`src/rtl/cic_interp.sv`:
```
// cic_interp: CIC interpolator for the transmit path.
//
// Low-rate samples arrive through a valid/ready handshake into a single-entry
// hold register. On every phase-0 high-rate strobe the hold register (or zero
// if empty) is pushed through STAGES comb stages. STAGES integrators then run
// once per out_strobe on the zero-stuffed comb output. The output slice removes
// the DC gain RATE**(STAGES-1).
//
// Optional build macro: CIC_INTERP_ROUND_EN
//   defined   -> round half up before dropping the LSBs
//   undefined -> plain truncation
//
// Ports:
//   clock       system clock
//   reset_n     asynchronous active-low reset
//   out_strobe  high-rate tick from downstream, one output per tick
//   in_data     signed low-rate sample
//   in_valid    in_data valid
//   in_ready    sample can be accepted this cycle
//   out_data    signed interpolated sample
//   out_valid   one-clock pulse, one clock after each strobe while running
//   underrun    sticky flag: the hold register was empty when a sample was needed
module cic_interp #(
  parameter int IN_WIDTH  = 16,
  parameter int STAGES    = 3,
  parameter int LOG2_RATE = 2,
  parameter int OUT_WIDTH = 16
) (
  input  logic                 clock,
  input  logic                 reset_n,
  input  logic                 out_strobe,
  input  logic [IN_WIDTH-1:0]  in_data,
  input  logic                 in_valid,
  output logic                 in_ready,
  output logic [OUT_WIDTH-1:0] out_data,
  output logic                 out_valid,
  output logic                 underrun
);

  localparam int ACC  = IN_WIDTH + STAGES * LOG2_RATE;
  localparam int TOP  = IN_WIDTH + (STAGES - 1) * LOG2_RATE;
  localparam int DROP = TOP - OUT_WIDTH;

  typedef enum logic {IDLE, RUN} state_t;

  state_t               state_reg, state_next;
  logic [LOG2_RATE-1:0] phase_reg;
  logic [IN_WIDTH-1:0]  hold_reg;
  logic                 full_reg;

  logic run_strobe;
  logic s0;
  logic consume;
  logic accept;

  // c_in[k] feeds comb stage k+1; i_in[k] feeds integrator stage k+1.
  logic [ACC-1:0] c_in [0:STAGES];
  logic [ACC-1:0] i_in [0:STAGES];
  logic [OUT_WIDTH-1:0] out_next;

  always_comb begin
    state_next = state_reg;
    run_strobe = 1'b0;
    s0         = 1'b0;
    consume    = 1'b0;
    case (state_reg)
      IDLE: begin
        if (in_valid && !full_reg) state_next = RUN;
      end
      RUN: begin
        run_strobe = out_strobe;
        s0         = out_strobe && (phase_reg == '0);
        consume    = s0 && full_reg;
      end
      default: state_next = IDLE;
    endcase
    in_ready = !full_reg || consume;
    accept   = in_valid && in_ready;
  end

  always_ff @(posedge clock or negedge reset_n) begin
    if (!reset_n) begin
      state_reg <= IDLE;
      phase_reg <= '0;
      hold_reg  <= '0;
      full_reg  <= 1'b0;
      underrun  <= 1'b0;
      out_data  <= '0;
      out_valid <= 1'b0;
    end else begin
      state_reg <= state_next;
      out_valid <= run_strobe;
      if (run_strobe) begin
        phase_reg <= phase_reg + 1'b1;
        out_data  <= out_next;
      end
      if (s0 && !full_reg) underrun <= 1'b1;
      // Accept wins over consume so a same-cycle swap leaves the register full.
      if (accept) begin
        hold_reg <= in_data;
        full_reg <= 1'b1;
      end else if (consume) begin
        full_reg <= 1'b0;
      end
    end
  end

  assign c_in[0] = full_reg ? {{(ACC-IN_WIDTH){hold_reg[IN_WIDTH-1]}}, hold_reg} : '0;
  // Zero stuffing: the comb output enters the integrators only on phase 0.
  assign i_in[0] = (phase_reg == '0) ? c_in[STAGES] : '0;

  genvar gi;
  generate
    for (gi = 1; gi <= STAGES; gi++) begin : g_stage
      logic [ACC-1:0] comb_reg;
      logic [ACC-1:0] dly_reg;
      logic [ACC-1:0] int_reg;

      always_ff @(posedge clock or negedge reset_n) begin
        if (!reset_n) begin
          comb_reg <= '0;
          dly_reg  <= '0;
          int_reg  <= '0;
        end else begin
          if (s0) begin
            comb_reg <= c_in[gi-1] - dly_reg;
            dly_reg  <= c_in[gi-1];
          end
          if (run_strobe) int_reg <= int_reg + i_in[gi-1];
        end
      end

      assign c_in[gi] = comb_reg;
      assign i_in[gi] = int_reg;
    end
  endgenerate

`ifdef CIC_INTERP_ROUND_EN
  generate
    if (DROP > 0) begin : g_round
      // Adding half an LSB then truncating equals adding the top dropped bit
      // to the truncated value, which avoids a full-width adder.
      assign out_next = i_in[STAGES][TOP-1 -: OUT_WIDTH]
                      + {{(OUT_WIDTH-1){1'b0}}, i_in[STAGES][DROP-1]};
    end else begin : g_exact
      assign out_next = i_in[STAGES][TOP-1 -: OUT_WIDTH];
    end
  endgenerate
`else
  assign out_next = i_in[STAGES][TOP-1 -: OUT_WIDTH];
`endif

endmodule

```
`config.mk`:
```
export PLATFORM = asap7
export DESIGN_NAME = cic_interp
export DESIGN_NICKNAME = d
export VERILOG_FILES = /design/src/rtl/cic_interp.sv
export SDC_FILE = /design/constraint.sdc
export NUM_CORES = 1
export LEC_CHECK = 0
export BUFFER_PORTS_ARGS = -buffer_cell BUFx4_ASAP7_75t_R
export CAP_MARGIN = 20
export CORE_ASPECT_RATIO = 0.9
export CORE_MARGIN = 0.5
export CORE_UTILIZATION = 51
export CORNER = WC
export DETAILED_ROUTE_END_ITERATION = 10
export PLACE_DENSITY = 0.69
export SKIP_LAST_GASP = 1
export SYNTH_ARGS = -nofsm -noshare
export SYNTH_HDL_FRONTEND = slang
export SYNTH_SLANG_ARGS = --single-unit
```
`constraint.sdc`:
```
# times in ps, capacitances in fF
create_clock -name clock -period 2530 [get_ports clock]
set_clock_uncertainty 15 [all_clocks]
set_input_delay 126.5 -clock clock [delete_from_list [all_inputs] [get_ports clock]]
set_output_delay 126.5 -clock clock [all_outputs]
set_load 2 [all_outputs]
```
==> results.ini, run 1 <==
[synth]
ys_ff_latch=208
synth_top_area_cell=DFFASRHQNx1
ys_warn_count=1
synth_async_sr_flop_share=1.000
ys_seq_area_frac=0.3170
avgSynthCellArea_um2=0.1349
ys_types=46
synthFlopType=DFFASRHQNx1
netlist_area_um2=248.8
synthCells=1844
synth_top_area_share=0.3170
synth.area.top_cells=DFFASRHQNx1 (32%), XNOR2x2 (9.0%), OA21x2 (5.9%)

[setup_path]
cp.required_ps=2606
arrival_ps=858
cp-end-kind=register
cp_max_fo=22
start_kind=register
r2r-start=phase_reg[0]
r2r_slack_ps=1748
worstSetupStartpoint=phase_reg[0]
reg2reg_depth=11
reg2reg_to=g_stage[1].int_reg[18]
path_class=register to register

[sta]
fmax_ghz=1.278
fin_setup_tns_ps=0
finalCriticalPeriod_ps=782.4
drv_slew=32
hold_viol=0
rsz0062_at_grt=no
final-setup-viol-count=0
relSlewSlack=-0.04562
post-route-period-util=0.3092
worst_pin_slew_ps=334.6

[die]
ioPinCount=39
fp.coreArea_um2=482.7
die_y_um=21.95
dieWidth_um=24.28
dieArea_um2=533.0
start_util=0.5153
row_count=77

[cts]
clock_latency_ps=122
clock_sinks=208
root_buffer=BUFx8
htreeDepth=1
cts_tree=done
cts_resized=0
cts_buffer_depth=3
cts_made_buffers=15
path_clk_slew_ps=22

[placed_design]
place_congestion=0.5553
dp.cells=2132
dp_hpwl_mm=3.377
numPortBuffers=38

[global_routing]
grt_pass1_wl_mm=7.513
grt-ovfl-total=0
grt_pass1_vias=14914
grt_max_degree=91
grt_use_total=0.1055

[hold_path]
hold_class=input pin to async pin

[final_layout]
fin_cells=2156
largest_register_ffs=60
finalNetCount=2022
diodes=0
drive_above_1_share=0.3861
layout_common_cells=DFFASRHQNx1 (208), TIEHIx1 (208), AO21x1 (158)
areaGrowthSynthToFinish_pct=5.908

[route]
ant_nets=0
drc=0
wirelength_mm=4.657
vias=16765
avgViaCountPerCell=7.776
wl_per_cell_um=2.160
first_iter_violations=394
dr.pass1.iters=4

[run]
max-cap-violations=0

[run_status]
status=finished, violations left
violations=max-slew violations

[repair_timing]
| item | in CTS | in global routing |
|---|---|---|
| endpoints found under the hold margin | 9 | 0 |
| hold buffers | 1 | 0 |
| setup buffers | 0 | 0 |
[cell families (layout without fill, tap and decap cells)]
| group | count (synthesis) | count (layout) | share of synthesized area |
|---|---|---|---|
| and+or+nand+nor | 589 | 589 | 0.2174 |
| AOI/OAI and AO/OA | 501 | 501 | 0.2232 |
| buffers and inverters | 257 | 208 | 0.06254 |
| xor gates and xnor gates | 219 | 219 | 0.1416 |
| DFF | 208 | 208 | 0.3170 |
| adders and majority gates | 69 | 69 | 0.03815 |
| other | 1 | 208 | 0.0001758 |
[metrics by stage]
stage	area (um^2)	hold slack (ps)	utilization	worst slack, ps
2_1_floorplan	257.8	70.64	-	1635
3_3_place_gp	257.7	73.16	0.5339	1752
3_5_place_dp	257.7	75.60	0.5339	1743
4_1_cts	263.5	19.80	0.5458	1748
5_1_grt	263.5	15.39	0.5458	1719
6_report	263.5	18.70	0.5458	1748
[worst max path at each step]
stage                                   end  slack [ps]  cells after the start
global placement    g_stage[2].comb_reg[18]        1752                      8
detailed placement  g_stage[2].comb_reg[18]        1743                      8
CTS                  g_stage[1].int_reg[18]        1748                     11
floorplan            g_stage[1].int_reg[18]        1635                     16
global route         g_stage[1].int_reg[18]        1719                     11
finish               g_stage[1].int_reg[18]        1748                     11
[cells in the mapped netlist, types with 13 or more instances]
cell	instances
AOI21x1	24
MAJx2	63
OR4x1	24
AO22x1	16
BUFx2	100
INVx1	135
OA21x2	145
OA211x2	35
AO221x1	17
XOR2x2	73
DFFASRHQNx1	208
OA22x2	18
AND2x2	118
AO32x1	13
NAND2x1	115
OAI21x1	28
AO21x1	158
AND3x1	52
XNOR2x2	139
OR2x2	92
NOR2x1	95
OR3x1	47
[routing by layer]
metal,GRT usage,wire length [um]
M7,0,0
M6,0,0
M5,0.009332,56
M4,0.01394,303
M3,0.2185,2362
M2,0.2719,1935
[worst max-delay path, stage by stage, from the launching register on]
cell	delay (ps)
DFFASRHQNx1	119
NAND2x2	67
OR3x1	66
FAx1	66
INVx1	26
OR3x1	45
AO32x1	60
OR3x1	61
AO22x2	51
AOI211x1	55
OR5x1	57
AND5x2	60
[cell type report]
cell class	instances	area, um^2
Fill cell	2504	219.3
Multi-Input combinational cell	1378	154.3
Sequential cell	208	78.85
Tie cell	208	9.098
Inverter	135	5.934
Timing Repair Buffer	50	5.103
Clock buffer	18	4.928
Tap cell	154	4.491
Clock inverter	5	0.7436
Power of run 1 is left out: the tool's default activity adds up to more than one toggle a clock period on the data nets, which glitch-free logic cannot reach.
==> run 2: changes to the inputs <==
==> constraint.sdc (replaced) <==
# times in ps, capacitances in fF
create_clock -name clock -period 730 [get_ports clock]
set_clock_uncertainty 15 [all_clocks]
set_input_delay 36.5 -clock clock [delete_from_list [all_inputs] [get_ports clock]]
set_output_delay 36.5 -clock clock [all_outputs]
set_load 2 [all_outputs]
==> results.ini, run 2 (synthesis results as in run 1) <==
[sta]
finalCriticalPeriod_ps=704.1  ; -78.26 ps
holdWs_ps=10.19  ; -8.512 ps
drv_slew=0  ; -100%
relSlewSlack=0.1419  ; +0.1876
worst_pin_slew_ps=274.6  ; -60.02 ps
hold_viol=0  ; unchanged
fmax_ghz=1.420  ; +11%
final-setup-viol-count=0  ; unchanged
setup_slack_ps=25.90  ; -1722 ps
post-route-period-util=0.9645  ; +0.6553
rsz0062_at_grt=no

[global_routing]
grt_util_m3=0.2185  ; unchanged
grtUsagem2=0.2676  ; -0.004243
grt_max_degree=85  ; -6.6%
use_m4=0.01358  ; -0.0003650
grt_pass1_wl_mm=7.497  ; -0.21%
grt-ovfl-total=0  ; unchanged
grt_use_total=0.1055  ; about the same
grt_pass1_vias=15275  ; +2.4%
grt.busiest_layer=M2

[run]
max-cap-violations=0  ; unchanged

[setup_path]
r2r_slack_ps=26  ; -1722 ps
worstSetupStartpoint=phase_reg[1]
start_kind=register
endpoint=g_stage[1].int_reg[18]
cp_max_fo=59  ; +170%
r2r-start=phase_reg[1]
reg2reg_to=g_stage[1].int_reg[18]
cp.required_ps=799  ; -1807 ps
reg2reg_depth=9  ; -2
cp-end-kind=register
arrival_ps=773  ; -85 ps
path_class=register to register

[die]
dieWidth_um=24.28  ; unchanged
fp.coreArea_um2=482.7  ; unchanged
ioPinCount=39  ; unchanged
die_y_um=21.95  ; unchanged
dieArea_um2=533.0  ; unchanged
row_count=77  ; unchanged
start_util=0.5153  ; unchanged

[final_layout]
multiInputGateArea_um2=154.3  ; unchanged
regArea_um2=78.85  ; unchanged
fin_cells=2232  ; +3.5%
fin_area_um2=269.0  ; +2.1%
layout_common_cells=DFFASRHQNx1 (208), TIEHIx1 (208), AO21x1 (158)
drive_above_1_share=0.4086  ; +0.02245
areaGrowthSynthToFinish_pct=8.153
largest_register_ffs=60  ; unchanged
diodes=0  ; unchanged
finalNetCount=2096  ; +3.7%
nFillCells=2455  ; -2.0%

[route]
ant_nets=0  ; unchanged
first_iter_violations=332  ; -16%
wirelength_mm=4.648  ; -0.19%
drc=0  ; unchanged
wl_per_cell_um=2.082  ; -3.6%
avgViaCountPerCell=7.609  ; -2.1%
vias=16983  ; +1.3%
dr.pass1.iters=4  ; unchanged

[cts]
clock_latency_ps=120  ; -2 ps
cts_buffer_depth=3  ; unchanged
cts_made_buffers=14  ; -1
root_buffer=BUFx8
clock_sinks=208  ; unchanged
htreeDepth=1  ; unchanged
path_clk_slew_ps=22  ; about the same
cts_tree=done

[placed_design]
place_ws_ps=38.06  ; -1705 ps
place_congestion=0.5575  ; +0.40%
place_area_um2=259.5  ; +0.70%
dp_hpwl_mm=3.387  ; +0.30%
numPortBuffers=38  ; unchanged
dp.cells=2153  ; +0.98%

[run_status]
status=finished, final reports clean

[power]
total_power_w=0.002842
leakage_nw=2555
ir_drop_mv=2.910
p_per_area_mw_per_mm2=10570

[hold_path]
hold_class=input pin to register

==> run 2: changes by cell type in the layout (fill, tap and decap cells not counted) <==
cell	before	now
BUFx10	2	1
BUFx2	5	74
BUFx5	1	4
BUFx6f	2	4
BUFx8	5	7
CKINVDCx11	1	0
INVx3	4	3
INVx4	0	3
INVx5	0	1
INVx8	1	0
==> run 2: metrics by stage <==
step | util | TNS, ps
after global routing | 0.5573 | 0
after global placement | 0.5376 | 0
final | 0.5573 | 0
after CTS | 0.5573 | 0
after floorplan | - | -331.9
after detailed placement | 0.5376 | 0
==> run 2: what timing repair did <==
action | CTS | global route
setup buffers | 0 | 0
setup endpoints to repair | 0 | 0
endpoints found under the hold margin | 82 | 0
hold buffers | 55 | 0
==> run 2: final cells by class <==
type / instances / area share
timing repair buffer: 125 / 0.04070
sequential: 208 / 0.2931
clock inverter: 6 / 0.001897
multi-input combinational: 1378 / 0.5736
tap: 154 / 0.01669
tie: 208 / 0.03382
clock buffer: 18 / 0.01821
inverter: 135 / 0.02206
==> run 2: critical path: stages (launching register included) <==
cell and delay (ps):
DFFASRHQNx1 117, NAND2x2 31, BUFx5 85, NOR3x1 68
OR4x1 76, OR3x1 64, AO22x2 53, AOI211x1 49
OR5x1 51, AND5x2 48
==> run 2: metal layers <==
layer	routed length (um)	vias up
M2	1872	9641
M4	351	71
M6	0	0
M5	93	2
M3	2330	786
M7	0	-
M1	-	6483
==> run 2: worst min path at each step <==
stage | slack (ps) | start | cells past startpoint | end
6_report | 10 | out_strobe | 4 | g_stage[1].int_reg[1]
5_1_grt | 12 | out_strobe | 4 | out_data[5]
4_1_cts | 10 | out_strobe | 4 | g_stage[1].int_reg[1]
3_5_place_dp | 37 | reset_n | 1 | out_data[0]
3_3_place_gp | 38 | reset_n | 1 | out_data[0]
2_1_floorplan | -7 | reset_n | 0 | full_reg
==> run 2: power breakdown <==
part | switching, W | leakage (nW) | internal (W)
clock network | 0.0000974 | 113 | 0.000113
logic | 0.000817 | 1910 | 0.00111
registers | 0.000222 | 532 | 0.000479
Note: power is estimated with default switching activity, not from simulation.
==> run 3: changes to the inputs <==
--- a/config.mk
+++ b/config.mk
@@ -5,7 +5,7 @@
 export SDC_FILE = /design/constraint.sdc
 export NUM_CORES = 1
 export LEC_CHECK = 0
-export BUFFER_PORTS_ARGS = -buffer_cell BUFx4_ASAP7_75t_R
+export BUFFER_PORTS_ARGS = -buffer_cell BUFx2_ASAP7_75t_R
 export CAP_MARGIN = 20
 export CORE_ASPECT_RATIO = 0.9
 export CORE_MARGIN = 0.5
==> results.ini, run 3 (synthesis results as in run 1) <==
[run_status]
status=finished, final reports clean

[placed_design]
numPortBuffers=38  ; unchanged
dp_hpwl_mm=3.384  ; about the same
place_congestion=0.5620  ; +0.81%
place_area_um2=258.3  ; -0.48%

[setup_path]
slowest_stage=DFFASRHQNx1
cp.required_ps=801  ; +3 ps
path_class=register to register
arrival_ps=770  ; -3 ps
start_kind=register
cpLargestDelayFamily=simple AND/OR/NAND/NOR gates
cp-end-kind=register
cp_max_fo=59  ; unchanged
cp_num_buf_inv=1  ; unchanged
path_cells=NAND2x2 > BUFx5 > NOR3x1 > OR4x1 > OR3x1 > AO22x2 > AOI211x1 > OR5x1 > AND5x2
slowest_delay_ps=118  ; about the same

[die]
row_count=77  ; unchanged
die_y_um=21.95  ; unchanged
start_util=0.5153  ; unchanged
fp.coreArea_um2=482.7  ; unchanged
dieArea_um2=533.0  ; unchanged
ioPinCount=39  ; unchanged
dieWidth_um=24.28  ; unchanged

[global_routing]
grt_max_degree=81  ; -4.7%
grt-ovfl-total=0  ; unchanged
grt.busiest_layer=M2
use_m4=0.01190  ; -0.001679
grtUsagem2=0.2714  ; +0.003749
grt_pass1_vias=15125  ; -0.98%
grt_pass1_wl_mm=7.454  ; -0.57%
grt_util_m3=0.2172  ; -0.001238
grt_use_total=0.1050  ; -0.0004920

[power]
pwr-share-clk=0.075  ; about the same
power.internal_w=0.001695  ; -0.48%
netSwitchingFraction=0.4017  ; +0.001922
leakage_nw=2525  ; -1.2%
pwr-share-comb=0.678  ; about the same
ir_drop_mv=2.975  ; +2.2%
p_sw_w=0.001140  ; +0.32%
pwr-share-seq=0.247  ; about the same
p_per_area_mw_per_mm2=10590  ; +0.23%

[final_layout]
layout_common_cells=DFFASRHQNx1 (208), TIEHIx1 (208), AO21x1 (158)
diodes=0  ; unchanged
nFillCells=2470  ; +0.61%
areaGrowthSynthToFinish_pct=7.737
post-route-util=0.5552  ; -0.002144
largest_register_ffs=60  ; unchanged
regArea_um2=78.85  ; unchanged
drive_above_1_share=0.4083  ; about the same
multiInputGateArea_um2=154.3  ; unchanged
fin_area_um2=268.0  ; -0.38%
finalNetCount=2096  ; unchanged

[cts]
cts_made_buffers=15  ; +1
clock_sinks=208  ; unchanged
root_buffer=BUFx8
htreeDepth=1  ; unchanged
cts_buffer_depth=3  ; unchanged
path_clk_slew_ps=21  ; about the same
hold_buffers=54  ; -1.8%
clock_latency_ps=119  ; about the same
cts_tree=done
cts_setup_buffers=0  ; unchanged

[route]
wl_m4_um=356  ; +1.4%
wl_m2_mm=1.909  ; +2.0%
first_iter_violations=344  ; +3.6%
wl_per_cell_um=2.087  ; +0.24%
ant_nets=0  ; unchanged
wirelength_mm=4.657  ; +0.19%
wl_m3_mm=2.322  ; -0.34%
vias=16870  ; -0.67%
drc=0  ; unchanged
avgViaCountPerCell=7.562  ; -0.62%
dr.pass1.iters=4  ; unchanged

[sta]
drv_slew=0  ; unchanged
fin_setup_tns_ps=0  ; unchanged
relSlewSlack=0.2828  ; +0.1409
post-route-period-util=0.9565  ; -0.007998
finalCriticalPeriod_ps=698.3  ; -5.838 ps
rsz0062_at_grt=no
holdWs_ps=0.4639  ; -9.724 ps
fmax_ghz=1.432  ; +0.84%
final-setup-viol-count=0  ; unchanged
hold_viol=0  ; unchanged
worst_pin_slew_ps=229.5  ; -45.08 ps

[run]
max-cap-violations=0  ; unchanged

[hold_path]
hold_class=input pin to async pin

[run 3: worst paths after layout]
path,cells after the start,endpoint,slack [ps],startpoint
worst max-delay path,9,g_stage[1].int_reg[18],32,phase_reg[1]
worst min-delay path,4,out_data[0],0.5,reset_n
worst max register to register,9,g_stage[1].int_reg[18],32,phase_reg[1]
worst min register to register,1,g_stage[3].dly_reg[19],73,g_stage[3].dly_reg[19]
max in group asynchronous,4,g_stage[1].dly_reg[0],618,reset_n
min in group clock,4,g_stage[1].int_reg[1],12,out_strobe
[run 3: per-stage QoR]
step	total power (W)	setup slack, ps	instances
after CTS	0.002840	39.04	2231
final	0.002838	31.74	2231
after floorplan	0.002441	-91.99	2051
after global routing	0.002953	16.60	2231
after detailed placement	0.002606	40.51	2153
after global placement	0.002588	50.51	2153
[run 3: per-layer routing]
metal	vias up	part of all wire
M7	-	0
M6	0	0
M5	0	0.015
M4	56	0.076
M3	783	0.50
M2	9552	0.41
M1	6479	-
[run 3: final cells by class]
type / instances / share of cell area
timing repair buffer: 124 / 0.03596
tie: 208 / 0.03395
tap: 154 / 0.01676
multi-input combinational: 1378 / 0.5758
inverter: 135 / 0.02214
clock inverter: 6 / 0.003101
sequential: 208 / 0.2942
clock buffer: 18 / 0.01812
[run 3: power by group through the flow]
stage | Sequential, W | Clock (W) | Combinational [W]
CTS | 0.000699 | 0.000218 | 0.00192
global placement | 0.000701 | 0 | 0.00189
detailed placement | 0.000704 | 0 | 0.00190
finish | 0.000700 | 0.000214 | 0.00192
global route | 0.000716 | 0.000226 | 0.00201
floorplan | 0.000595 | 0 | 0.00185
[run 3: worst min-delay path, stage by stage]
cell   delay [ps]
BUFx2          19
BUFx2          23
BUFx8          35
BUFx8          64
